`src/rtl/muldiv_pkg.sv`:
```
// Shared types, constants and op-classification helpers for the EX-stage
// multiply/divide unit.
package muldiv_pkg;

    localparam int XLEN = 32;
    localparam logic [4:0]      ITER_LAST    = 5'd31;
    localparam logic [XLEN-1:0] DIV0_QUOT    = 32'hFFFF_FFFF;
    localparam logic [XLEN-1:0] OVF_DIVIDEND = 32'h8000_0000;

    typedef enum logic [1:0] {
        IDLE = 2'd0,
        MUL  = 2'd1,
        DIV  = 2'd2,
        DONE = 2'd3
    } md_state_e;

    typedef enum logic [2:0] {
        OP_MUL    = 3'd0,
        OP_MULH   = 3'd1,
        OP_MULHSU = 3'd2,
        OP_MULHU  = 3'd3,
        OP_DIV    = 3'd4,
        OP_DIVU   = 3'd5,
        OP_REM    = 3'd6,
        OP_REMU   = 3'd7
    } md_op_e;

    function automatic logic is_div(input md_op_e op);
        return (op == OP_DIV) || (op == OP_DIVU) || (op == OP_REM) || (op == OP_REMU);
    endfunction

    function automatic logic is_signed_a(input md_op_e op);
        return (op == OP_MUL) || (op == OP_MULH) || (op == OP_MULHSU) ||
               (op == OP_DIV) || (op == OP_REM);
    endfunction

    function automatic logic is_signed_b(input md_op_e op);
        return (op == OP_MUL) || (op == OP_MULH) || (op == OP_DIV) || (op == OP_REM);
    endfunction

endpackage

```
`src/rtl/ex_muldiv_div_core.sv`:
```
// Restoring divider datapath on unsigned magnitudes: one quotient bit per
// enabled cycle; load on the accept edge.
module ex_muldiv_div_core
    import muldiv_pkg::*;
(
    input  logic            clk,
    input  logic            rst_n,
    input  logic            load,
    input  logic            step,
    input  logic [XLEN-1:0] dividend,
    input  logic [XLEN-1:0] divisor,
    output logic [XLEN-1:0] quotient,
    output logic [XLEN-1:0] remainder
);

    logic [XLEN-1:0] quot_q;
    logic [XLEN-1:0] rem_q;
    logic [XLEN-1:0] dvsr_q;
    logic [XLEN:0]   shifted_s;
    logic [XLEN:0]   diff_s;

    // Trial subtraction of the divisor from the shifted partial remainder
    always_comb begin
        shifted_s = {rem_q, quot_q[XLEN-1]};
        diff_s    = shifted_s - {1'b0, dvsr_q};
    end

    // Remainder/quotient registers; a negative trial restores the old value
    always_ff @(posedge clk or negedge rst_n) begin
        if (!rst_n) begin
            quot_q <= 32'd0;
            rem_q  <= 32'd0;
            dvsr_q <= 32'd0;
        end else if (load) begin
            quot_q <= dividend;
            rem_q  <= 32'd0;
            dvsr_q <= divisor;
        end else if (step) begin
            rem_q  <= diff_s[XLEN] ? shifted_s[XLEN-1:0] : diff_s[XLEN-1:0];
            quot_q <= {quot_q[XLEN-2:0], ~diff_s[XLEN]};
        end else begin
            quot_q <= quot_q;
            rem_q  <= rem_q;
            dvsr_q <= dvsr_q;
        end
    end

    assign quotient  = quot_q;
    assign remainder = rem_q;

endmodule

```
`src/rtl/ex_muldiv.sv`:
```
// RV32M multiply/divide unit for the EX stage. Define EX_MULDIV_FAST_MUL_EN to
// replace the 32-cycle shift-add multiplier with a single-cycle multiply.
module ex_muldiv #(
    parameter int XLEN = 32
) (
    input  logic            clk,
    input  logic            rst_n,
    input  logic            start,
    input  logic [2:0]      op,
    input  logic [XLEN-1:0] operand_a,
    input  logic [XLEN-1:0] operand_b,
    input  logic            flush,
    input  logic            ex_advance,
    output logic            stall_req,
    output logic            result_valid,
    output logic [XLEN-1:0] result
);
    import muldiv_pkg::*;

    md_state_e       state_q;
    md_op_e          op_s;
    md_op_e          op_q;
    logic [4:0]      cnt_q;
    logic [63:0]     acc_q;
    logic [63:0]     acc_d;
    logic [63:0]     mcand_q;
    logic [32:0]     mplier_q;
    logic            neg_quot_q;
    logic            neg_rem_q;
    logic            special_q;
    logic [XLEN-1:0] spec_res_q;
    logic            accept_s;
    logic            sa_s;
    logic            sb_s;
    logic [XLEN-1:0] a_abs_s;
    logic [XLEN-1:0] b_abs_s;
    logic            div0_s;
    logic            ovf_s;
    logic            div_load_s;
    logic [XLEN-1:0] quot_s;
    logic [XLEN-1:0] rem_s;
    logic [63:0]     prod_s;
    logic [XLEN-1:0] result_s;
`ifdef EX_MULDIV_FAST_MUL_EN
    logic [63:0]     fast_a_s;
    logic [63:0]     fast_b_s;
    logic [63:0]     fast_prod_s;
`endif

    // Accept decode, operand magnitudes and divide special-case detection
    always_comb begin
        op_s       = md_op_e'(op);
        accept_s   = (state_q == IDLE) && start && !flush;
        sa_s       = is_signed_a(op_s) && operand_a[XLEN-1];
        sb_s       = is_signed_b(op_s) && operand_b[XLEN-1];
        a_abs_s    = sa_s ? (32'd0 - operand_a) : operand_a;
        b_abs_s    = sb_s ? (32'd0 - operand_b) : operand_b;
        div0_s     = (operand_b == 32'd0);
        ovf_s      = is_signed_a(op_s) && (operand_a == OVF_DIVIDEND) && (operand_b == DIV0_QUOT);
        div_load_s = accept_s && is_div(op_s) && !div0_s && !ovf_s;
        acc_d      = acc_q + (mplier_q[0] ? mcand_q : 64'd0);
    end

`ifdef EX_MULDIV_FAST_MUL_EN
    // 33x33 signed multiply, evaluated modulo 2^64
    always_comb begin
        fast_a_s    = {{31{sa_s}}, sa_s, operand_a};
        fast_b_s    = {{31{sb_s}}, sb_s, operand_b};
        fast_prod_s = fast_a_s * fast_b_s;
    end
`endif

    ex_muldiv_div_core u_div_core (
        .clk       (clk),
        .rst_n     (rst_n),
        .load      (div_load_s),
        .step      (state_q == DIV),
        .dividend  (a_abs_s),
        .divisor   (b_abs_s),
        .quotient  (quot_s),
        .remainder (rem_s)
    );

    // Control FSM with operand latching and the shift-add multiplier
    always_ff @(posedge clk or negedge rst_n) begin
        if (!rst_n) begin
            state_q    <= IDLE;
            op_q       <= OP_MUL;
            cnt_q      <= 5'd0;
            acc_q      <= 64'd0;
            mcand_q    <= 64'd0;
            mplier_q   <= 33'd0;
            neg_quot_q <= 1'b0;
            neg_rem_q  <= 1'b0;
            special_q  <= 1'b0;
            spec_res_q <= 32'd0;
        end else begin
            case (state_q)
                IDLE: begin
                    if (accept_s) begin
                        op_q  <= op_s;
                        cnt_q <= 5'd0;
                        if (is_div(op_s)) begin
                            neg_quot_q <= sa_s ^ sb_s;
                            neg_rem_q  <= sa_s;
                            special_q  <= div0_s || ovf_s;
                            if (div0_s) begin
                                spec_res_q <= (op_s == OP_REM || op_s == OP_REMU) ? operand_a : DIV0_QUOT;
                                state_q    <= DONE;
                            end else if (ovf_s) begin
                                spec_res_q <= (op_s == OP_REM) ? 32'd0 : OVF_DIVIDEND;
                                state_q    <= DONE;
                            end else begin
                                spec_res_q <= 32'd0;
                                state_q    <= DIV;
                            end
                        end else begin
`ifdef EX_MULDIV_FAST_MUL_EN
                            acc_q    <= fast_prod_s;
                            mcand_q  <= 64'd0;
                            mplier_q <= 33'd0;
                            state_q  <= DONE;
`else
                            acc_q    <= 64'd0;
                            mcand_q  <= {{32{sa_s}}, operand_a};
                            mplier_q <= {sb_s, operand_b};
                            state_q  <= MUL;
`endif
                        end
                    end else begin
                        state_q <= IDLE;
                    end
                end
                MUL: begin
                    if (flush) begin
                        state_q <= IDLE;
                    end else begin
                        acc_q    <= acc_d;
                        mcand_q  <= {mcand_q[62:0], 1'b0};
                        mplier_q <= {1'b0, mplier_q[32:1]};
                        cnt_q    <= cnt_q + 5'd1;
                        state_q  <= (cnt_q == ITER_LAST) ? DONE : MUL;
                    end
                end
                DIV: begin
                    if (flush) begin
                        state_q <= IDLE;
                    end else begin
                        cnt_q   <= cnt_q + 5'd1;
                        state_q <= (cnt_q == ITER_LAST) ? DONE : DIV;
                    end
                end
                DONE: begin
                    state_q <= (flush || ex_advance) ? IDLE : DONE;
                end
                default: begin
                    state_q <= IDLE;
                end
            endcase
        end
    end

    // Result select; the leftover multiplier bit is the sign of the 33-bit
    // multiplier, whose weight of -2^32 is applied here
    always_comb begin
        prod_s   = acc_q - (mplier_q[0] ? mcand_q : 64'd0);
        result_s = 32'd0;
        if (state_q == DONE) begin
            case (op_q)
                OP_MUL:                       result_s = prod_s[31:0];
                OP_MULH, OP_MULHSU, OP_MULHU: result_s = prod_s[63:32];
                OP_DIV, OP_DIVU:              result_s = special_q ? spec_res_q :
                                                         (neg_quot_q ? (32'd0 - quot_s) : quot_s);
                OP_REM, OP_REMU:              result_s = special_q ? spec_res_q :
                                                         (neg_rem_q ? (32'd0 - rem_s) : rem_s);
                default:                      result_s = 32'd0;
            endcase
        end else begin
            result_s = 32'd0;
        end
    end

    assign stall_req    = start && !flush && (state_q != DONE);
    assign result_valid = (state_q == DONE);
    assign result       = result_s;

endmodule

```
`config.mk`:
```
export PLATFORM = asap7
export DESIGN_NAME = ex_muldiv
export DESIGN_NICKNAME = d
export VERILOG_FILES = /design/src/rtl/muldiv_pkg.sv /design/src/rtl/ex_muldiv_div_core.sv /design/src/rtl/ex_muldiv.sv
export SDC_FILE = /design/constraint.sdc
export NUM_CORES = 1
export LEC_CHECK = 0
export BUFFER_PORTS_ARGS = -buffer_cell BUFx2_ASAP7_75t_R
export CORE_MARGIN = 1
export CORE_UTILIZATION = 60
export CORNER = TC
export DETAILED_ROUTE_END_ITERATION = 16
export PLACE_DENSITY = 0.79
export RECOVER_POWER = 25
export SLEW_MARGIN = 15
export SYNTH_ARGS = -nofsm -noshare
export SYNTH_HDL_FRONTEND = slang
export SYNTH_SLANG_ARGS = --single-unit
```
`constraint.sdc`:
```
# times in ps, capacitances in fF
create_clock -name clk -period 1025 [get_ports clk]
set_input_delay 205 -clock clk [delete_from_list [all_inputs] [get_ports clk]]
set_output_delay 205 -clock clk [all_outputs]
set_load 1 [all_outputs]
```
Word level (Yosys, flattened, before mapping). Index checks and enable logic that the tools add are counted. W data, S select, Z words.

Magnitude comparators: 0. Bitwise gates (word level): 2. Shifts and indexed selects: 0. Multiply operators: 0. Reduce and logical (&&, ||, !) cells: 41. Equal/unequal tests: 24. Add/subtract/negate cells: 8. Multiplexer cells: 43. Divide/modulo/power cells: 0.

Operator list (number): $mux W32 (16); $mux W64 (7); $pmux W64 S2 (2); $pmux W32 S4 (1); $sub A1 B32 Y32 const A (4); $mux W33 (3); $pmux W33 S2 (1); $add A64 B64 Y64 (1); $eq A32 B32 Y1 const B (2); $sub A64 B64 Y64 (1); $sub A33 B32 Y33 (1); $logic_not A32 Y1 (1); $eq A3 B3 Y1 const B (8); $logic_or A1 B1 Y1 (12); $mux W2 (6); $logic_and A1 B1 Y1 (11); $mux W5 (2); $ne A2 B2 Y1 const B (5); $pmux W5 S2 (1); $eq A3 B2 Y1 const B (3); $pmux W2 S4 (1); $eq A3 B1 Y1 const B (2); $logic_not A3 Y1 (2); $reduce_and A3 Y1 (2); 14 further kinds (23).

Memory bits (writable): 0. Latch bits: 0. Register bits after elaboration: 302. Memories kept: 0. Memory bits (read-only): 0. Logic and storage cells: 131.

Logic depth before layout (Yosys ltp). Gate-level depths: netlist (run 1).

Depth after elaboration: 12. Mapped depth: 19.

By module. From an unflattened synthesis (run 1), not the netlist that was laid out.

Cell total of the unflattened synthesis: 3781. Area total of the unflattened synthesis: 470.817 um^2.

Modules (own cells, without submodules): ex_muldiv (area each 361.497 um^2, cells each 2957, instances 1); ex_muldiv_div_core (area each 109.321 um^2, cells each 824, instances 1).

Least setup slack after synthesis (run 1). OpenSTA, ideal clock, no wires.

Path kind: reg-to-output. Start point: register mplier_q[0]. End point: output port result[26]. Setup slack: 187.1 ps. Required time: 820.0 ps. Buffers on the path: 7. Arrival: 632.9 ps. Cell stages (with the launch flop): 19. Path through: DFFASRHQNx1 BUFx4f BUFx4f BUFx4f BUFx4f BUFx3 BUFx2 BUFx2 NOR2x1 FAx1 OR2x2 MAJx2 AO211x2 AO21x1 AO31x2 AOI221x1 OA31x2 OA211x2 AO221x1.

Word-level cells in the longest chain between the ends: 4.

RTL lines: from (decl) (RTL line ex_muldiv.sv:27) `logic [32:0] mplier_q;`; from (signal assigned) (RTL line ex_muldiv.sv:126) `mplier_q <= {sb_s, operand_b};`; from (signal assigned) (RTL line ex_muldiv.sv:140) `mplier_q <= {1'b0, mplier_q[32:1]};`; $mux W64 (RTL line ex_muldiv.sv:166) `prod_s = acc_q - (mplier_q[0] ? mcand_q : 64'd0);`; $sub A64 B64 Y64 (RTL line ex_muldiv.sv:166); $pmux W32 S4 (RTL line ex_muldiv.sv:169) `case (op_q)`; $mux W32 (RTL line ex_muldiv.sv:168) `if (state_q == DONE) begin`; to (decl) (RTL line ex_muldiv.sv:16) `output logic [XLEN-1:0] result`.

No other way between the ends.

Final worst setup path (run 1).
Start point: register mplier_q[0]. End point: output port result[23].

The elaborated chain is that of the path after synthesis.

==> flow_metrics.env, run 1 <==
export IMPL_outcome="complete, but fails checks"
export IMPL_failed_checks="slew limit"
export IMPL_crit_path_end="result[23]"
export IMPL_crit_start="mplier_q[0]"
export IMPL_area_growth_pct=3.345
export IMPL_h_tree_depth=1
export IMPL_ys_ff_latch=302
export IMPL_post_route_period_util_pct=87.97
export IMPL_first_pass_iters=4
export IMPL_r2r_end="acc_q[58]"
export IMPL_synth_cell_area_um2=486.8
export IMPL_fillers=4448
export IMPL_max_freq_mhz=1109
export IMPL_leakage_nw=393.7
export IMPL_reg2reg_from="mplier_q[0]"
export IMPL_clockRootBuffer="BUFx8"
export IMPL_multi_input_area_um2=338.0
export IMPL_synth_distinct_cells=52
export IMPL_ir_drop_mv=2.390
export IMPL_cts_resized=0
export IMPL_wl_per_cell_um=3.048
export IMPL_die_area_um2=929.3
export IMPL_grt_pass1_wl_um=19200
export IMPL_globalplace_congestion=0.6681
export IMPL_grtUsageTotal_pct=16.26
export IMPL_start_util_pct=60.34
export IMPL_grt_pass1_vias=33224
export IMPL_numCtsBuffers=20
export IMPL_grt_start_max_net_pins=115
export IMPL_timing_final_crit_period_ps=901.7
export IMPL_synth_top_area_share_pct=23.52
export IMPL_crit_type="reg -> out"
export IMPL_hp_class="reg -> reg"
export IMPL_yosys_warnings=1
export IMPL_synthArstFlopShare_pct=100.0
export IMPL_r2r_slack_ps=380
export IMPL_layout_commonest_cell="AO21x1"
export IMPL_rsz0062_at_grt="no"
export IMPL_syn_area_per_cell_um2=0.1256
export IMPL_rows=105
export IMPL_tns_ps=0
export IMPL_diodes=0
export IMPL_first_iter_violations=1199
export IMPL_cts_sinks=302
export IMPL_synth_ff_type="DFFASRHQNx1"
export IMPL_clkSlewWorstSetupHoldPaths_ps=17
export IMPL_hold_viol=0
export IMPL_synth_cells=3877
export IMPL_r2r_cells=13
export IMPL_coreArea_um2=806.8
export IMPL_worst_pin_slew_ps=419.6
export IMPL_antenna_left=0
export IMPL_die_height_um=30.49
export IMPL_layout_drive_gt1_share_pct=36.67
export IMPL_clkLatencyLatePin_ps=99
export IMPL_ctsHoldBuffers=0
export IMPL_yosysTopAreaCell="DFFASRHQNx1"
export IMPL_timing_critical_path_fanout_max=40
export IMPL_worst_setup_path_start_kind="register"
export IMPL_finalSetupViolCount=0
export IMPL_relSlewSlack_pct=-31.13
export IMPL_dp_hpwl_um=9998
export IMPL_synth_area_top_cells="DFFASRHQNx1, XNOR2x2, AO21x1"
export IMPL_vias=39849
export IMPL_layout_common_cells="AO21x1, DFFASRHQNx1, TIEHIx1"
export IMPL_synth_seq_area_share_pct=23.52
export IMPL_clockBufferDepth=3
export IMPL_power_density_mw_per_mm2=6384
export IMPL_register_area_um2=114.5
export IMPL_drt_wl_total_um=13120
export IMPL_maxCapViolations=0
export IMPL_grt_overflow=0
export IMPL_vias_per_cell=9.259
export IMPL_cts_tree="built"
export IMPL_arrival_ps=697
export IMPL_fin_nets=4103
export IMPL_io_pins=106
export IMPL_place_port_buffers=105
export IMPL_slew_viol_final=157
export IMPL_skew_ps=11.60
export IMPL_die_w_um=30.49
export IMPL_drcViolationCount=0
export IMPL_power_w=0.003212
export IMPL_cp_end_kind="output pin"
export IMPL_required_ps=820
export IMPL_cts_setup_buffers=0
export IMPL_min_path_cells=1
cells by family (layout without fill, tap and decap cells):
kind of cell,after synthesis,after routing,share of synthesized area [%]
fa+ha+maj,47,47,1.327
flops,302,302,23.52
other cells,1,302,0.008984
xor+xnor,348,348,11.47
compound gates,1483,1483,35.21
simple gates,1147,1147,21.42
buf+inv,549,412,7.050
worst max-delay path: stages (launching register included):
cell and delay (ps):
DFFASRHQNx1 118, BUFx6f 54, NOR2x1 36, XNOR2x2 59, OR2x2 40, OR2x2 32
OR4x1 48, NOR2x1 16, AO222x2 38, NOR2x1 23, OA211x2 36, AO221x1 34
BUFx2 22
per-layer routing:
metal / vias up / GRT usage, % / routed length [µm]
M6: 0 / 0 / 8
M5: 8 / 2.903 / 356
M3: 3578 / 33.64 / 6500
M4: 275 / 4.315 / 2082
M1: 13924 / - / -
M7: - / 0 / 0
M2: 22064 / 38.26 / 4171
flip-flops by register name (all words and copies together), names as in the netlist:
signal                count
acc_q                    64
mcand_q                  64
mplier_q                 33
spec_res_q               32
u_div_core.dvsr_q        32
u_div_core.quotient      32
u_div_core.remainder     32
cnt_q                     5
op_q                      3
state_q                   2
neg_quot_q                1
neg_rem_q                 1
special_q                 1
stage by stage:
step	worst slack [ps]	hold WS, ps	instances	cell area [µm²]	util [%]
4_1_cts	135.0	56.62	4304	503.3	62.39
5_1_grt	114.3	57.36	4304	503.1	62.36
2_1_floorplan	187.1	55.05	4178	500.0	-
6_report	123.3	56.20	4304	503.1	62.36
3_5_place_dp	235.8	57.13	4268	495.0	61.36
3_3_place_gp	239.8	56.40	4268	495.0	61.36
synthesized netlist by cell type (all sizes together), types with 14 or more instances:
cell and instances:
XNOR2 250, AND4 54, INV 244, AND5 16, DFFASRHQN 302, OA31 15, AO22 24, AO32 123
AO211 14, MAJ 43, OA211 205, OA21 208, NOR2 203, NAND2 179, XOR2 98, AO222 16
OAI22 35, OR4 34, OR3 116, AOI21 147, AO21 399, AO31 19, NOR3 16, OA22 32
AND2 235, OR2 141, AND3 139, OAI21 157, BUF 305, AO221 44, AOI211 24
worst min path at each step:
stage / startpoint / endpoint
5_1_grt: mplier_q[24] / mplier_q[24]
3_3_place_gp: mplier_q[16] / mplier_q[16]
6_report: mplier_q[2] / mplier_q[2]
2_1_floorplan: mplier_q[10] / mplier_q[10]
4_1_cts: mplier_q[24] / mplier_q[24]
3_5_place_dp: mplier_q[24] / mplier_q[24]
cell type report:
class | count | area share, %
Inverter | 244 | 2.139
Tap cell | 263 | 1.524
Clock buffer | 24 | 1.324
Sequential cell | 302 | 22.75
Clock inverter | 12 | 0.3275
Tie cell | 302 | 2.625
Multi-Input combinational cell | 3025 | 67.18
Timing Repair Buffer | 132 | 2.124
report_power, final:
group | internal [W] | leakage (nW) | switching, W
logic | 0.00108 | 331 | 0.00115
clock network | 0.000144 | 12.0 | 0.000145
registers | 0.000446 | 50.8 | 0.000237
Note: power is estimated with default switching activity, not from simulation.
==> run 2, diff against run 1 <==
- ABC_AREA: unset -> 1
==> flow_metrics.env, run 2 <==
export IMPL_outcome="complete, but fails checks"
export IMPL_failed_checks="capacitance limit, slew limit"
export IMPL_grtUsageTotal_pct=17.23
export IMPL_register_area_um2=114.5
export IMPL_path_buf_inv=4
export IMPL_cts_tree="built"
export IMPL_hold_viol=0
export IMPL_die_height_um=31.13
export IMPL_layout_commonest_cell="INVx1"
export IMPL_synth_cells=4417
export IMPL_synth_ff_type="DFFASRHQNx1"
export IMPL_hp_class="reg -> reg"
export IMPL_crit_type="reg -> out"
export IMPL_skew_ps=13.99
export IMPL_synth_xor_area_share_pct=6.814
export IMPL_yosysMostFrequentCell="INVx1"
export IMPL_synth_seq_area_share_pct=22.49
export IMPL_relSlewSlack_pct=-87.72
export IMPL_synth_distinct_cells=45
export IMPL_tns_ps=0
export IMPL_wl_per_cell_um=2.823
export IMPL_timing_critical_path_fanout_max=55
export IMPL_max_freq_mhz=1077
export IMPL_clkLatencyLatePin_ps=101
export IMPL_power_w=0.002905
export IMPL_dp_hpwl_um=11500
export IMPL_place_ws_ps=235.5
export IMPL_yosys_warnings=1
export IMPL_path_delay_family="simple AND/OR/NAND/NOR gates"
export IMPL_globalplace_congestion=0.7009
export IMPL_clockRootBuffer="BUFx8"
export IMPL_ir_drop_mv=2.476
export IMPL_cts_sinks=302
export IMPL_netlist_top_cells_count="INVx1, NAND2x1, OAI21x1"
export IMPL_synth_compound_area_share_pct=33.18
export IMPL_yosys_area_share_simple_pct=27.91
export IMPL_fin_ws_ps=96.39
export IMPL_h_tree_depth=1
export IMPL_cp_depth=16
export IMPL_diodes=0
export IMPL_clockBufferDepth=3
export IMPL_crit_chain="BUFx6f -> BUFx6f -> NOR2x1 -> NAND2x1 -> NAND2x1 -> NAND2x1 -> NOR2x1 -> NAND2x2 -> NOR2x1 -> AND2x2 -> INVx1 -> OAI21x1 -> AND2x2 -> OAI21x1 -> AOI21x1 -> BUFx2"
export IMPL_worstHoldStart="spec_res_q[12]"
export IMPL_timing_final_crit_period_ps=928.6
export IMPL_cp_end_kind="output pin"
export IMPL_grt_pass1_wl_um=20740
export IMPL_maxCapViolations=1
export IMPL_first_pass_iters=4
export IMPL_slowest_stage="DFFASRHQNx1"
export IMPL_synthArstFlopShare_pct=100.0
export IMPL_yosysTopAreaCell="DFFASRHQNx1"
export IMPL_post_route_period_util_pct=90.60
export IMPL_fillers=4864
export IMPL_drt_wl_total_um=14130
export IMPL_layout_drive_gt1_share_pct=20.87
export IMPL_power_density_mw_per_mm2=5409
export IMPL_drcViolationCount=0
export IMPL_numCtsBuffers=20
export IMPL_vias=40971
export IMPL_synth_comb_area_leader="compound AO/OA/AOI/OAI gates"
export IMPL_die_area_um2=968.9
export IMPL_die_w_um=31.13
export IMPL_r2r_end="u_div_core.remainder[29]"
export IMPL_synth_cell_area_um2=509.0
export IMPL_leakage_nw=403.2
export IMPL_crit_path_end="result[23]"
export IMPL_place_port_buffers=105
export IMPL_cts_setup_buffers=0
export IMPL_r2r_cells=8
export IMPL_reg2reg_from="state_q[0]"
export IMPL_syn_area_per_cell_um2=0.1152
export IMPL_rows=107
export IMPL_area_growth_pct=5.511
export IMPL_yosys_area_share_adder_pct=1.475
export IMPL_finalSetupViolCount=0
export IMPL_crit_start="mplier_q[0]"
export IMPL_slew_viol_final=173
export IMPL_grt_start_max_net_pins=136
export IMPL_ys_ff_latch=302
export IMPL_critical_path_max_stage_delay_ps=66
export IMPL_multi_input_area_um2=353.2
export IMPL_layout_common_cells="INVx1, NAND2x1, OAI21x1"
export IMPL_synth_top_area_share_pct=22.49
export IMPL_grt_overflow=0
export IMPL_worst_setup_path_start_kind="register"
export IMPL_grt_pass1_vias=35565
export IMPL_arrival_ps=724
export IMPL_vias_per_cell=8.184
export IMPL_cts_resized=0
export IMPL_worst_pin_slew_ps=600.7
export IMPL_ctsHoldBuffers=0
export IMPL_antenna_left=0
export IMPL_required_ps=820
export IMPL_rsz0062_at_grt="no"
export IMPL_coreArea_um2=839.3
export IMPL_start_util_pct=60.65
export IMPL_clkSlewWorstSetupHoldPaths_ps=17
export IMPL_synth_area_top_cells="DFFASRHQNx1, OAI21x1, AOI21x1"
export IMPL_io_pins=106
export IMPL_r2r_slack_ps=404
export IMPL_top_regs="acc_q: 64 flops, mcand_q: 64 flops, mplier_q: 33 flops"
export IMPL_fin_nets=4800
export IMPL_first_iter_violations=984
## run 2: layout make-up
class	instances	share of cell area (%)
repair buffers	139	2.126
well taps	268	1.455
tie cells	302	2.459
multi-input cells	3320	65.76
flip-flops and latches	302	21.31
clock inverters	6	0.2715
clock buffers	30	1.336
inverters	639	5.280
## run 2: per-stage QoR
| stage | area (µm²) | instances | utilization (%) | hold slack [ps] |
|---|---|---|---|---|
| 2_1_floorplan | 522.2 | 4718 | - | 54.43 |
| 3_3_place_gp | 528.2 | 4968 | 62.93 | 56.01 |
| 3_5_place_dp | 528.2 | 4968 | 62.93 | 55.70 |
| 4_1_cts | 536.8 | 5004 | 63.96 | 55.70 |
| 5_1_grt | 537.1 | 5006 | 63.99 | 57.30 |
| 6_report | 537.1 | 5006 | 63.99 | 56.29 |
## run 2: layer usage
layer  wire length (µm)  share of wire (%)  GRT usage (%)
M2                 4300                 30          36.90
M3                 7286                 52          37.75
M4                 1812                 13          3.637
M5                  726                5.1          5.253
M6                    5              0.035              0
M7                    0                  0              0
## run 2: worst min path at each step
| stage | cells after the start | endpoint |
|---|---|---|
| final | 1 | spec_res_q[12] |
| after global routing | 1 | spec_res_q[12] |
| after CTS | 1 | spec_res_q[12] |
| after detailed placement | 1 | spec_res_q[12] |
| after global placement | 1 | spec_res_q[12] |
| after floorplan | 1 | spec_res_q[12] |
## run 2: kinds of logic after synthesis
| group | after synthesis |
|---|---|
| compound gates | 1536 |
| xor+xnor | 216 |
| fa+ha+maj | 55 |
| buf+inv | 794 |
| flops | 302 |
| other cells | 1 |
| simple gates | 1513 |
## run 2: power by group
part	switching, W	internal, W	leakage [nW]	total, W
sequential	0.000130	0.000414	49.6	0.000544
combinational	0.00131	0.000762	341	0.00207
clock	0.000142	0.000150	12.1	0.000291
==> run 3, diff against run 2 <==
- RECOVER_POWER: 25 -> unset
==> flow_metrics.env, run 3 (synthesized netlist as in run 2, its figures left out) <==
export IMPL_outcome="finished, final reports clean"
export IMPL_power_density_mw_per_mm2=5403
export IMPL_clockBufferDepth=3
export IMPL_maxCapViolations=0
export IMPL_power_w=0.002905
export IMPL_cp_depth=16
export IMPL_area_growth_pct=5.628
export IMPL_drt_wl_total_um=14120
export IMPL_crit_chain="BUFx6f -> BUFx6f -> NOR2x1 -> NAND2x1 -> NAND2x1 -> NAND2x1 -> NOR2x1 -> NAND2x2 -> NOR2x1 -> AND2x2 -> INVx1 -> OAI21x1 -> AND2x2 -> OAI21x1 -> AOI21x1 -> BUFx2"
export IMPL_fin_nets=4800
export IMPL_clkSlewWorstSetupHoldPaths_ps=17
export IMPL_skew_ps=13.89
export IMPL_die_w_um=31.13
export IMPL_clockRootBuffer="BUFx8"
export IMPL_clkLatencyLatePin_ps=101
export IMPL_crit_path_end="result[23]"
export IMPL_crit_start="mplier_q[0]"
export IMPL_r2r_slack_ps=400
export IMPL_antenna_left=0
export IMPL_io_pins=106
export IMPL_arrival_ps=716
export IMPL_first_pass_iters=5
export IMPL_first_iter_violations=1005
export IMPL_globalplace_congestion=0.7009
export IMPL_worst_setup_path_start_kind="register"
export IMPL_layout_common_cells="INVx1, NAND2x1, OAI21x1"
export IMPL_worstHoldStart="spec_res_q[12]"
export IMPL_path_buf_inv=4
export IMPL_ctsHoldBuffers=0
export IMPL_fillers=4861
export IMPL_start_util_pct=60.65
export IMPL_vias_per_cell=8.152
export IMPL_r2r_cells=8
export IMPL_timing_critical_path_fanout_max=55
export IMPL_worst_pin_slew_ps=263.6
export IMPL_rsz0062_at_grt="no"
export IMPL_cts_sinks=302
export IMPL_slowest_stage="DFFASRHQNx1"
export IMPL_finalSetupViolCount=0
export IMPL_relSlewSlack_pct=17.62
export IMPL_min_path_cells=1
export IMPL_grt_overflow=0
export IMPL_reg2reg_from="state_q[0]"
export IMPL_layout_commonest_cell="INVx1"
export IMPL_diodes=0
export IMPL_hp_class="reg -> reg"
export IMPL_dp_hpwl_um=11500
export IMPL_critical_path_max_stage_delay_ps=66
export IMPL_ir_drop_mv=2.484
export IMPL_wirelength_m2_um=4261
export IMPL_numCtsBuffers=20
export IMPL_vias=40811
export IMPL_required_ps=820
export IMPL_cts_tree="built"
export IMPL_layout_drive_gt1_share_pct=20.87
export IMPL_cp_end_kind="output pin"
export IMPL_tns_ps=0
export IMPL_path_delay_family="simple AND/OR/NAND/NOR gates"
export IMPL_drcViolationCount=0
export IMPL_wl_per_cell_um=2.820
export IMPL_r2r_end="u_div_core.remainder[29]"
export IMPL_cts_resized=0
export IMPL_post_route_period_util_pct=89.87
export IMPL_m4_length_um=1851
export IMPL_cts_setup_buffers=0
export IMPL_grt_start_max_net_pins=136
export IMPL_leakage_nw=404.2
export IMPL_timing_final_crit_period_ps=921.1
export IMPL_max_freq_mhz=1086
export IMPL_crit_type="reg -> out"
export IMPL_hold_viol=0
export IMPL_rows=107
export IMPL_grtUsageTotal_pct=17.23
export IMPL_grt_pass1_vias=35565
export IMPL_die_height_um=31.13
export IMPL_place_port_buffers=105
export IMPL_route_m3_wl_um=7289
export IMPL_top_regs="acc_q: 64 flops, mcand_q: 64 flops, mplier_q: 33 flops"
export IMPL_die_area_um2=968.9
export IMPL_grt_pass1_wl_um=20740
export IMPL_coreArea_um2=839.3
export IMPL_slew_viol_final=0
export IMPL_h_tree_depth=1
-- run 3: worst min path at each step --
stage,end,slack [ps]
CTS,spec_res_q[12],56
finish,spec_res_q[12],56
global placement,spec_res_q[12],56
floorplan,spec_res_q[12],54
detailed placement,spec_res_q[12],56
global route,spec_res_q[12],57
-- run 3: power breakdown --
part	internal (W)	total [W]	switching, W
Combinational	0.000762	0.00207	0.00131
Clock	0.000150	0.000292	0.000142
Sequential	0.000413	0.000543	0.000130
-- run 3: per-stage QoR --
| stage | instances | setup WS (ps) | util [%] | instance area, µm² | hold WS (ps) |
|---|---|---|---|---|---|
| 4_1_cts | 5004 | 120.1 | 63.96 | 536.8 | 55.70 |
| 2_1_floorplan | 4718 | 355.0 | - | 522.2 | 54.43 |
| 5_1_grt | 5006 | 84.98 | 64.06 | 537.7 | 57.30 |
| 3_5_place_dp | 4968 | 235.5 | 62.93 | 528.2 | 55.70 |
| 3_3_place_gp | 4968 | 247.5 | 62.93 | 528.2 | 56.01 |
| 6_report | 5006 | 103.9 | 64.06 | 537.7 | 56.23 |
-- run 3: layout make-up --
| type | instances | area (µm²) | area share, % |
|---|---|---|---|
| sequential | 302 | 114.5 | 21.29 |
| multi-input combinational | 3320 | 353.2 | 65.69 |
| timing repair buffer | 139 | 12.01 | 2.234 |
| tie | 302 | 13.21 | 2.457 |
| clock inverter | 6 | 1.458 | 0.2712 |
| inverter | 639 | 28.36 | 5.274 |
| clock buffer | 30 | 7.173 | 1.334 |
| tap | 268 | 7.815 | 1.453 |
-- run 3: layer usage --
metal	up-vias	part of all wire, %	track usage (%)
M7	-	0.021	0
M5	4	5.0	5.253
M3	3184	52	37.75
M4	367	13	3.637
M6	2	0	0
M1	14813	-	-
M2	22441	30	36.90
